<file path="config.mk">
export PLATFORM = ihp-sg13g2
export DESIGN_NAME = vote_session_ctrl
export DESIGN_NICKNAME = d
export VERILOG_FILES = /design/src/rtl/vote_session_ctrl.sv
export SDC_FILE = /design/constraint.sdc
export NUM_CORES = 1
export LEC_CHECK = 0
export CAP_MARGIN = 20
export CORE_MARGIN = 35
export CORE_UTILIZATION = 50
export DETAILED_ROUTE_END_ITERATION = 16
export DONT_BUFFER_PORTS = 1
export PLACE_DENSITY_LB_ADDON = 0.1
export SLEW_MARGIN = 15
export SYNTH_ARGS = -nofsm -noshare
export SYNTH_HDL_FRONTEND = slang
export SYNTH_SLANG_ARGS = --single-unit
</file>
<file path="constraint.sdc">
create_clock -name clk -period 1.3 [get_ports clk]
set_clock_uncertainty 0.2 [all_clocks]
set_input_delay 0.13 -clock clk [delete_from_list [all_inputs] [get_ports clk]]
set_output_delay 0.13 -clock clk [all_outputs]
set_load 0.02 [all_outputs]
</file>
<file path="src/rtl/vote_session_ctrl.sv">
// vote_session_ctrl
// Session controller for a 4-member majority voter. Opens a voting window,
// collects one ballot per member over a valid/ready handshake, presents the
// registered ballot vector to the voter, samples and encodes the voter's
// one-hot verdict, and reports it downstream over a valid/ready handshake.
//
// Ports:
//   clk, rst_n        clock (rising edge) / asynchronous active-low reset
//   start             one-cycle pulse opening a session (honoured in IDLE only)
//   ballot_valid/_id/_yes, ballot_ready   ballot input handshake
//   ballot_vec        registered ballots to voter, bit k = member k voted yes
//   verdict_in        voter one-hot verdict (001 reject, 010 tie, 100 pass)
//   result_valid/_ready, result_code      result output handshake
//                     (00 reject, 01 tie, 10 pass, 11 illegal verdict)
//   yes_count, abstain_mask, dup_seen, timed_out   session statistics
//   busy              high whenever the controller is not IDLE
module vote_session_ctrl #(
  parameter int CNT_W          = 8,
  parameter int TIMEOUT_CYCLES = 255
) (
  input  logic       clk,
  input  logic       rst_n,
  input  logic       start,
  input  logic       ballot_valid,
  input  logic [1:0] ballot_id,
  input  logic       ballot_yes,
  output logic       ballot_ready,
  output logic [3:0] ballot_vec,
  input  logic [2:0] verdict_in,
  output logic       result_valid,
  input  logic       result_ready,
  output logic [1:0] result_code,
  output logic [2:0] yes_count,
  output logic [3:0] abstain_mask,
  output logic       dup_seen,
  output logic       timed_out,
  output logic       busy
);

  typedef enum logic [1:0] {
    IDLE    = 2'd0,
    COLLECT = 2'd1,
    DECIDE  = 2'd2,
    REPORT  = 2'd3
  } state_t;

  // Timer value on the last COLLECT cycle of the window.
  localparam logic [CNT_W-1:0] LAST_TICK = CNT_W'(TIMEOUT_CYCLES - 1);

  state_t           state_q;
  logic [3:0]       mask_q;
  logic [3:0]       vec_q;
  logic [2:0]       yes_cnt_q;
  logic [3:0]       abstain_q;
  logic             dup_q;
  logic             tmo_q;
  logic [1:0]       code_q;
  logic             rvalid_q;
  logic [CNT_W-1:0] timer_q;

  logic [3:0] id_onehot;
  logic [3:0] mask_d;
  logic       is_dup;
  logic [1:0] code_d;

  always_comb begin
    id_onehot = 4'b0001 << ballot_id;
    is_dup    = ballot_valid && ((mask_q & id_onehot) != 4'b0000);
    // Mask as it will be after this cycle's ballot, used to detect completion
    // on the same edge that accepts the final ballot.
    mask_d    = mask_q;
    if (ballot_valid) begin
      mask_d = mask_q | id_onehot;
    end
    case (verdict_in)
      3'b001:  code_d = 2'b00;
      3'b010:  code_d = 2'b01;
      3'b100:  code_d = 2'b10;
      default: code_d = 2'b11;
    endcase
  end

  always_ff @(posedge clk or negedge rst_n) begin
    if (!rst_n) begin
      state_q   <= IDLE;
      mask_q    <= 4'b0000;
      vec_q     <= 4'b0000;
      yes_cnt_q <= 3'd0;
      abstain_q <= 4'b0000;
      dup_q     <= 1'b0;
      tmo_q     <= 1'b0;
      code_q    <= 2'b00;
      rvalid_q  <= 1'b0;
      timer_q   <= '0;
    end else begin
      case (state_q)
        IDLE: begin
          if (start) begin
            state_q   <= COLLECT;
            mask_q    <= 4'b0000;
            vec_q     <= 4'b0000;
            yes_cnt_q <= 3'd0;
            abstain_q <= 4'b0000;
            dup_q     <= 1'b0;
            tmo_q     <= 1'b0;
            code_q    <= 2'b00;
            timer_q   <= '0;
          end
        end

        COLLECT: begin
          timer_q <= timer_q + 1'b1;
          if (ballot_valid) begin
            if (is_dup) begin
              // Repeat ballot: accepted on the handshake but discarded.
              dup_q <= 1'b1;
            end else begin
              mask_q[ballot_id] <= 1'b1;
              vec_q[ballot_id]  <= ballot_yes;
              if (ballot_yes) begin
                yes_cnt_q <= yes_cnt_q + 3'd1;
              end
            end
          end
          // A completing ballot wins over a coincident timeout.
          if (mask_d == 4'b1111) begin
            state_q <= DECIDE;
          end else if (timer_q == LAST_TICK) begin
            state_q <= DECIDE;
            tmo_q   <= 1'b1;
          end
        end

        DECIDE: begin
          // ballot_vec has been stable for this whole cycle, so the voter
          // output is settled by the end of it.
          code_q    <= code_d;
          abstain_q <= ~mask_q;
          rvalid_q  <= 1'b1;
          state_q   <= REPORT;
        end

        REPORT: begin
          if (result_ready) begin
            rvalid_q <= 1'b0;
            state_q  <= IDLE;
          end
        end

        default: state_q <= IDLE;
      endcase
    end
  end

  assign ballot_ready = (state_q == COLLECT);
  assign busy         = (state_q != IDLE);
  assign ballot_vec   = vec_q;
  assign result_valid = rvalid_q;
  assign result_code  = code_q;
  assign yes_count    = yes_cnt_q;
  assign abstain_mask = abstain_q;
  assign dup_seen     = dup_q;
  assign timed_out    = tmo_q;

endmodule

</file>
==> flow_metrics.tcl, run 1 <==
set metrics [dict create \
    fin_crit_sh 0.942 \
    ys_ff_latch 30 \
    place_area_um2 2820 \
    final_cell_mix "dfrbpq_1, o21ai_1, inv_1, buf_1" \
    worstRegToRegCells 4 \
    yosys_warnings 1 \
    ant_nets 0 \
    design_area_um2 3180 \
    diodes 0 \
    crit_fanout 7 \
    cp.depth 5 \
    switchingPower_mw 0.978 \
    cp_slowest_cell "dlygate4sd3_1" \
    grt_pass1_vias 1286 \
    max_stage_delay_ps 360 \
    rsz0062_at_grt "no" \
    min_path_type "in2async" \
    htreeDepth 3 \
    initial_core_util 0.522 \
    dpl.hpwl_um 4140 \
    layout_commonest_cell "dfrbpq_1" \
    critPathLaunchType "input pin" \
    p_clk_frac 0.141 \
    hold_viol 30 \
    antenna_found_initial 0 \
    p_int_mw 2.38 \
    rows 19 \
    cts_tree "done" \
    final.setup.tns_ps 0 \
    setup_violations 0 \
    fin_crit_ps 1220 \
    portBuffers 0 \
    total_power_mw 3.36 \
    vias_per_cell 6.32 \
    cts_max_path_buffers 2 \
    crit_chain "dlygate4sd3_1 -> nand3b_1 -> or2_1 -> or2_1 -> a22oi_1" \
    die_w_um 145 \
    reg2reg_slack_ps 100 \
    die_h_um 145 \
    grt_first_pass_wirelength_um 8730 \
    cts_inserted_buffers 9 \
    worst_pin_slew_ps 204 \
    path_buf_inv 1 \
    synth_seq_area_share 0.524 \
    dp.cells 178 \
    cts.clk_slew.worst_paths_ps 40 \
    slew_headroom 0.919 \
    grt_max_degree 31 \
    clock.fmax_mhz 817 \
    die-area_um2 21000 \
    layout.cells.non_filler 205 \
    drv_fanout 0 \
    violations "negative hold slack" \
    core_area_um2 5380 \
    comb_power_share 0.249 \
    wirelength_um 5670 \
    cp.required_ps 1190 \
    seqPwrFrac 0.611 \
    nets 216 \
    wire_per_inst_um 27.7 \
    syn_area_um2 2810 \
    critPathMostFrequentCell "or2_1" \
    crit_path_end_kind "flip-flop" \
    drive_above_1_share 0.0780 \
    io_pins 29 \
    firstDrtPassIters 4 \
    p_sw_frac 0.291 \
    synthCells 170 \
    synthFlopType "dfrbpq_1" \
    cts_root_buffer "buf_4" \
    synth_cell_types 30 \
    route.detailed.drc 0 \
    tapCellCount 0 \
    crit_family "simple AND/OR/NAND/NOR gates" \
    vias 1295 \
    grt_usage 0.0373 \
    fillerInstances 288 \
    synthesis.nets 181 \
    drv_slew 0 \
    ir_drop_mv 6.24 \
    clk_latency_ps 220 \
    gp_congestion 0.506 \
    power_leakage_nw 155 \
    area_growth_pct 13.3 \
    finish.utilization 0.591 \
    worst_ep_arrival_time_ps 1110 \
    initialDrtViolationCount 44 \
    maxCapViolCount 0 \
    hold_buffers 11 \
    worst_hold_slack_ps -188 \
    critical_path_class "in2reg" \
    syn_avg_cell_area_um2 16.5 \
    clkSinkCount 30 \
    power_density_nw_per_um2 1060 \
    overflow 0 \
    status "complete, but fails checks" \
]
worst paths after layout:
check	from	endpoint
worst max-delay path	ballot_valid	yes_count[2]
worst min-delay path	rst_n	yes_count[1]
worst max register to register	timer_q[3]	timer_q[7]
worst min register to register	timer_q[4]	timer_q[4]
max in group asynchronous	rst_n	abstain_mask[1]
min in group clk	ballot_id[1]	timed_out
cells by family (layout without fill, tap and decap cells):
family / count (synthesis) / count (layout) / synth area share
buffers and inverters: 24 / 59 / 0.0698
muxes: 6 / 6 / 0.0465
xor gates and xnor gates: 2 / 2 / 0.0103
DFF: 30 / 30 / 0.524
and+or+nand+nor: 69 / 69 / 0.216
AOI/OAI and AO/OA: 39 / 39 / 0.134
through the flow:
step | worst slack (ps) | hold slack, ps
5_1_grt | 2.20 | -196
3_5_place_dp | 93.1 | 41.8
6_report | 76.0 | -188
2_1_floorplan | 15.1 | 27.0
3_3_place_gp | 118 | 39.0
4_1_cts | 68.8 | -179
routing by layer:
metal	track usage	up-vias	wire [µm]
Metal3	0.0569	30	2420
Metal2	0.0965	590	3110
Metal1	-	675	-
Metal5	0	-	0
Metal4	0	0	136
power groups by stage:
stage,clock network (mW),logic [mW],registers (mW)
final,0.473,0.836,2.05
after global routing,0.530,0.928,2.09
after CTS,0.492,0.813,2.07
after global placement,0,0.754,2.07
after floorplan,0,0.593,2.03
after detailed placement,0,0.780,2.08
final cells by class:
| cell class | instances | area [µm²] | share of cell area |
|---|---|---|---|
| flip-flops and latches | 30 | 1470 | 0.462 |
| clock buffers | 9 | 131 | 0.0411 |
| repair buffers | 31 | 328 | 0.103 |
| inverters | 17 | 98.0 | 0.0308 |
| multi-input cells | 116 | 1140 | 0.359 |
| clock inverters | 2 | 10.9 | 0.00342 |
timing repair:
item / 4_1_cts / 5_1_grt
gates resized for setup: 0 / 0
endpoints found under the hold margin: 50 / 30
setup buffers: 0 / 4
setup endpoints to repair: 0 / 8
state kept, by name (all words and copies together) (netlist names):
signal,flops
abstain_mask,4
ballot_vec,4
dup_seen,1
mask_q,4
result_code,2
result_valid,1
state_q,2
timed_out,1
timer_q,8
yes_count,3
synthesized netlist by cell type (2+ instances only):
cell type	instances	share of area
a221oi_1	2	0.010
nand2b_1	2	0.0065
or2_1	3	0.0097
nand3b_1	2	0.0091
and3_1	2	0.0091
nand4_1	5	0.019
nor2_1	16	0.041
xnor2_1	2	0.010
nand2_1	16	0.041
nor2b_1	5	0.016
dfrbpq_1	30	0.52
buf_1	4	0.010
o21ai_1	19	0.061
and2_1	4	0.013
inv_1	16	0.031
nand3_1	10	0.032
a22oi_1	4	0.015
a21oi_1	13	0.042
mux2_1	4	0.026
(Power assumes the default switching activity.)
==> run 2, diff against run 1 <==
--- a/config.mk
+++ b/config.mk
@@ -8,9 +8,10 @@
 export CAP_MARGIN = 20
 export CORE_MARGIN = 35
 export CORE_UTILIZATION = 50
+export CTS_CLUSTER_DIAMETER = 50
 export DETAILED_ROUTE_END_ITERATION = 16
 export DONT_BUFFER_PORTS = 1
-export PLACE_DENSITY_LB_ADDON = 0.1
+export PLACE_DENSITY = 0.67
 export SLEW_MARGIN = 15
 export SYNTH_ARGS = -nofsm -noshare
 export SYNTH_HDL_FRONTEND = slang
==> flow_metrics.tcl, run 2 (synthesis gave the netlist of run 1 again) <==
set metrics [dict create \
    antenna_found_initial 0 \
    clock.fmax_mhz 813 \
    comb_power_share 0.229 \
    fin_crit_sh 0.946 \
    clk_latency_ps 220 \
    setup_violations 0 \
    rows 19 \
    hold_viol 30 \
    max_stage_delay_ps 360 \
    p_int_mw 2.35 \
    top_register "timer_q" \
    drive_above_1_share 0.0773 \
    die_h_um 145 \
    wl_metal2_um 3210 \
    worst_ep_arrival_time_ps 1130 \
    cts_root_buffer "buf_4" \
    hold_buffers 10 \
    worst_pin_slew_ps 324 \
    critical_path_class "in2reg" \
    power_leakage_nw 158 \
    p_sw_frac 0.291 \
    drv_slew 0 \
    grt_max_degree 31 \
    vias_per_cell 6.37 \
    initial_core_util 0.522 \
    seqPwrFrac 0.627 \
    gp_congestion 0.505 \
    cp_slowest_cell "dlygate4sd3_1" \
    grt_usage 0.0368 \
    htreeDepth 3 \
    min_path_type "in2async" \
    status "complete, but fails checks" \
    cp.required_ps 1200 \
    firstDrtPassIters 4 \
    violations "negative hold slack" \
    crit_family "buffers and inverters" \
    grt_first_pass_wirelength_um 8540 \
    wire_per_inst_um 29.2 \
    design_area_um2 3090 \
    route.metal4.wl_um 72 \
    cts_tree "done" \
    final.setup.tns_ps 0 \
    wirelength_um 5670 \
    r2r_end "timer_q[6]" \
    grt_pass1_vias 1231 \
    slew_headroom 0.871 \
    setup_ws_ps 70.3 \
    crit_chain "dlygate4sd3_1 -> nand3b_1 -> nor2_2 -> buf_1 -> a21oi_1 -> nor2_1" \
    total_power_mw 3.31 \
    reg2reg_slack_ps 70 \
    io_pins 29 \
    initialDrtViolationCount 76 \
    crit_fanout 7 \
    cts_inserted_buffers 9 \
    cts_max_path_buffers 2 \
    p_clk_frac 0.144 \
    nets 205 \
    fin_crit_ps 1230 \
    worst_hold_slack_ps -191 \
    tapCellCount 0 \
    layout_commonest_cell "dfrbpq_1" \
    route.detailed.drc 0 \
    finish.utilization 0.574 \
    dp_slack_ps 83.9 \
    worstRegToRegCells 6 \
    drv_fanout 0 \
    clkSinkCount 30 \
    die-area_um2 21000 \
    die_w_um 145 \
    largest_register_ffs 8 \
    crit_path_end_kind "flip-flop" \
    dpl.hpwl_um 4200 \
    timing.rr.start "state_q[1]" \
    critPathLaunchType "input pin" \
    path_buf_inv 2 \
    overflow 0 \
    switchingPower_mw 0.965 \
    ant_nets 0 \
    maxCapViolCount 0 \
    area_growth_pct 10.0 \
    power_density_nw_per_um2 1070 \
    ir_drop_mv 5.29 \
    diodes 0 \
    place_area_um2 2770 \
    vias 1236 \
    dr_wl_metal3_um 2390 \
    cts.clk_slew.worst_paths_ps 40 \
    portBuffers 0 \
    final_cell_mix "dfrbpq_1, o21ai_1, inv_1" \
    rsz0062_at_grt "no" \
    core_area_um2 5380 \
]
[run 2: worst max path at each step]
stage / start / cells after the start / to
final: ballot_valid / 6 / mask_q[1]
after global routing: state_q[0] / 5 / timer_q[4]
after CTS: ballot_valid / 6 / mask_q[1]
after detailed placement: mask_q[2] / 5 / mask_q[1]
after global placement: state_q[0] / 5 / mask_q[3]
after floorplan: state_q[0] / 6 / timer_q[7]
[run 2: cell type report]
class	instances	area, µm²
Inverter	17	98.0
Multi-Input combinational cell	116	1140
Clock buffer	9	131
Timing Repair Buffer	20	238
Sequential cell	30	1470
Clock inverter	2	10.9
Fill cell	292	2290
[run 2: routing by layer]
layer	GRT usage	vias up	part of all wire
Metal5	0	-	0
Metal1	-	649	-
Metal3	0.0561	21	0.42
Metal4	0	0	0.013
Metal2	0.0955	566	0.57
[run 2: worst register-to-register path, stage delays in order, from the launching register on]
cell	delay (ps)
dfrbpq_1	190
nand2b_2	140
inv_4	80
nand4_1	200
buf_2	150
o21ai_1	90
a21oi_1	70
[run 2: timing repair]
item / in CTS / in global routing
hold endpoints to repair: 49 / 30
setup buffers: 0 / 0
endpoints found under the setup margin: 0 / 1
gates resized for setup: 0 / 1
[run 2: metrics by stage]
| step | hold WS (ps) | instances |
|---|---|---|
| after global placement | 40.9 | 172 |
| after CTS | -180 | 193 |
| final | -191 | 194 |
| after detailed placement | 45.5 | 172 |
| after floorplan | 27.0 | 170 |
| after global routing | -198 | 194 |
[run 2: power by group through the flow]
| stage | combinational, mW | sequential (mW) | clock [mW] |
|---|---|---|---|
| 2_1_floorplan | 0.593 | 2.03 | 0 |
| 3_3_place_gp | 0.702 | 2.09 | 0 |
| 3_5_place_dp | 0.729 | 2.11 | 0 |
| 4_1_cts | 0.760 | 2.09 | 0.487 |
| 5_1_grt | 0.851 | 2.12 | 0.529 |
| 6_report | 0.760 | 2.08 | 0.475 |
==> run 3, diff against run 2 <==
--- a/config.mk
+++ b/config.mk
@@ -11,6 +11,7 @@
 export CTS_CLUSTER_DIAMETER = 50
 export DETAILED_ROUTE_END_ITERATION = 16
 export DONT_BUFFER_PORTS = 1
+export MAX_ROUTING_LAYER = Metal4
 export PLACE_DENSITY = 0.67
 export SLEW_MARGIN = 15
 export SYNTH_ARGS = -nofsm -noshare
==> flow_metrics.tcl, run 3 (synthesis gave the netlist of run 1 again) <==
set metrics [dict create \
    grt_first_pass_wirelength_um 8530 \
    cts_inserted_buffers 9 \
    cts_max_path_buffers 2 \
    grt_use_metal4 0 \
    dp.cells 172 \
    tapCellCount 0 \
    htreeDepth 3 \
    post-cts-setup-buffer-count 0 \
    die_h_um 145 \
    timing.rr.start "state_q[1]" \
    clkSinkCount 30 \
    wirelength_um 5680 \
    area_growth_pct 10.0 \
    use_metal3 0.0564 \
    hold_buffers 10 \
    cp.required_ps 1200 \
    p_clk_frac 0.143 \
    crit_chain "dlygate4sd3_1 -> nand3b_1 -> nor2_2 -> buf_1 -> a21oi_1 -> nor2_1" \
    diodes 0 \
    final_cell_mix "dfrbpq_1, o21ai_1, inv_1" \
    die_w_um 145 \
    die-area_um2 21000 \
    setup_ws_ps 60.8 \
    setup_violations 0 \
    gp_congestion 0.624 \
    dp_slack_ps 83.9 \
    clock.fmax_mhz 807 \
    seqPwrFrac 0.627 \
    crit_family "buffers and inverters" \
    hold_viol 31 \
    grt_usage 0.0509 \
    violations "negative hold slack" \
    fin_crit_sh 0.953 \
    drv_slew 0 \
    min_path_type "in2async" \
    layout.cells.non_filler 194 \
    max_stage_delay_ps 360 \
    vias_per_cell 6.38 \
    critical_path_class "in2reg" \
    grt_max_degree 31 \
    path_buf_inv 2 \
    grt.busiest_layer "Metal2" \
    design_area_um2 3090 \
    slew_headroom 0.873 \
    power_leakage_nw 158 \
    fillerInstances 292 \
    rows 19 \
    reg2reg_slack_ps 80 \
    core_area_um2 5380 \
    grt_use_metal2 0.0948 \
    firstDrtPassIters 4 \
    worst_ep_arrival_time_ps 1140 \
    ant_nets 0 \
    rsz0062_at_grt "no" \
    drv_fanout 0 \
    top_register "timer_q" \
    cts_tree "done" \
    crit_path_end_kind "flip-flop" \
    critPathLaunchType "input pin" \
    initial_core_util 0.522 \
    final.setup.tns_ps 0 \
    overflow 0 \
    place_area_um2 2770 \
    p_sw_frac 0.291 \
    finish.utilization 0.574 \
    route.detailed.drc 0 \
    grt_pass1_vias 1233 \
    cp_slowest_cell "dlygate4sd3_1" \
    io_pins 29 \
    status "complete, but fails checks" \
    p_int_mw 2.35 \
    maxCapViolCount 0 \
    fin_crit_ps 1240 \
    r2r_end "timer_q[6]" \
    dpl.hpwl_um 4200 \
    cts.clk_slew.worst_paths_ps 40 \
    total_power_mw 3.31 \
    cts_root_buffer "buf_4" \
    worstRegToRegCells 6 \
    clk_latency_ps 220 \
    worst_hold_slack_ps -192 \
    wire_per_inst_um 29.3 \
    worst_pin_slew_ps 318 \
    ir_drop_mv 5.29 \
    crit_fanout 7 \
    portBuffers 0 \
    antenna_found_initial 0 \
    switchingPower_mw 0.962 \
    power_density_nw_per_um2 1070 \
    largest_register_ffs 8 \
    drive_above_1_share 0.0773 \
    comb_power_share 0.229 \
    vias 1238 \
    layout_commonest_cell "dfrbpq_1" \
    nets 205 \
    initialDrtViolationCount 67 \
]
==> run 3: cell counts in the layout (fill, tap and decap cells not counted) <==
Identical to the previous run, type by type.
==> run 3: what timing repair did <==
item	4_1_cts	5_1_grt
setup endpoints to repair	0	1
gates resized for setup	0	1
endpoints found under the hold margin	49	30
==> run 3: power by group through the flow <==
stage                     Clock [mW]  Sequential, mW  Combinational (mW)
after floorplan                    0            2.03               0.593
after global placement             0            2.09               0.702
after detailed placement           0            2.11               0.729
after CTS                      0.487            2.09               0.760
after global routing           0.528            2.12               0.851
final                          0.475            2.08               0.758
==> run 3: layout make-up <==
cell class	instances	area, µm²	area share
Sequential cell	30	1470	0.476
Multi-Input combinational cell	116	1140	0.370
Timing Repair Buffer	20	238	0.0770
Clock buffer	9	131	0.0423
Inverter	17	98.0	0.0317
Clock inverter	2	10.9	0.00353
==> run 3: routing by layer <==
metal   vias up  wire length, µm
Metal1      649                -
Metal2      567             3130
Metal3       22             2400
Metal4        0              153
Metal5        -                0
==> run 3: worst max path at each step <==
stage	startpoint	to	slack, ps	depth (start not counted)
after floorplan	state_q[0]	timer_q[7]	20	6
after global placement	state_q[0]	mask_q[3]	130	5
after detailed placement	mask_q[2]	mask_q[1]	80	5
after CTS	ballot_valid	mask_q[1]	60	6
after global routing	state_q[0]	timer_q[4]	1	5
final	ballot_valid	mask_q[1]	60	6
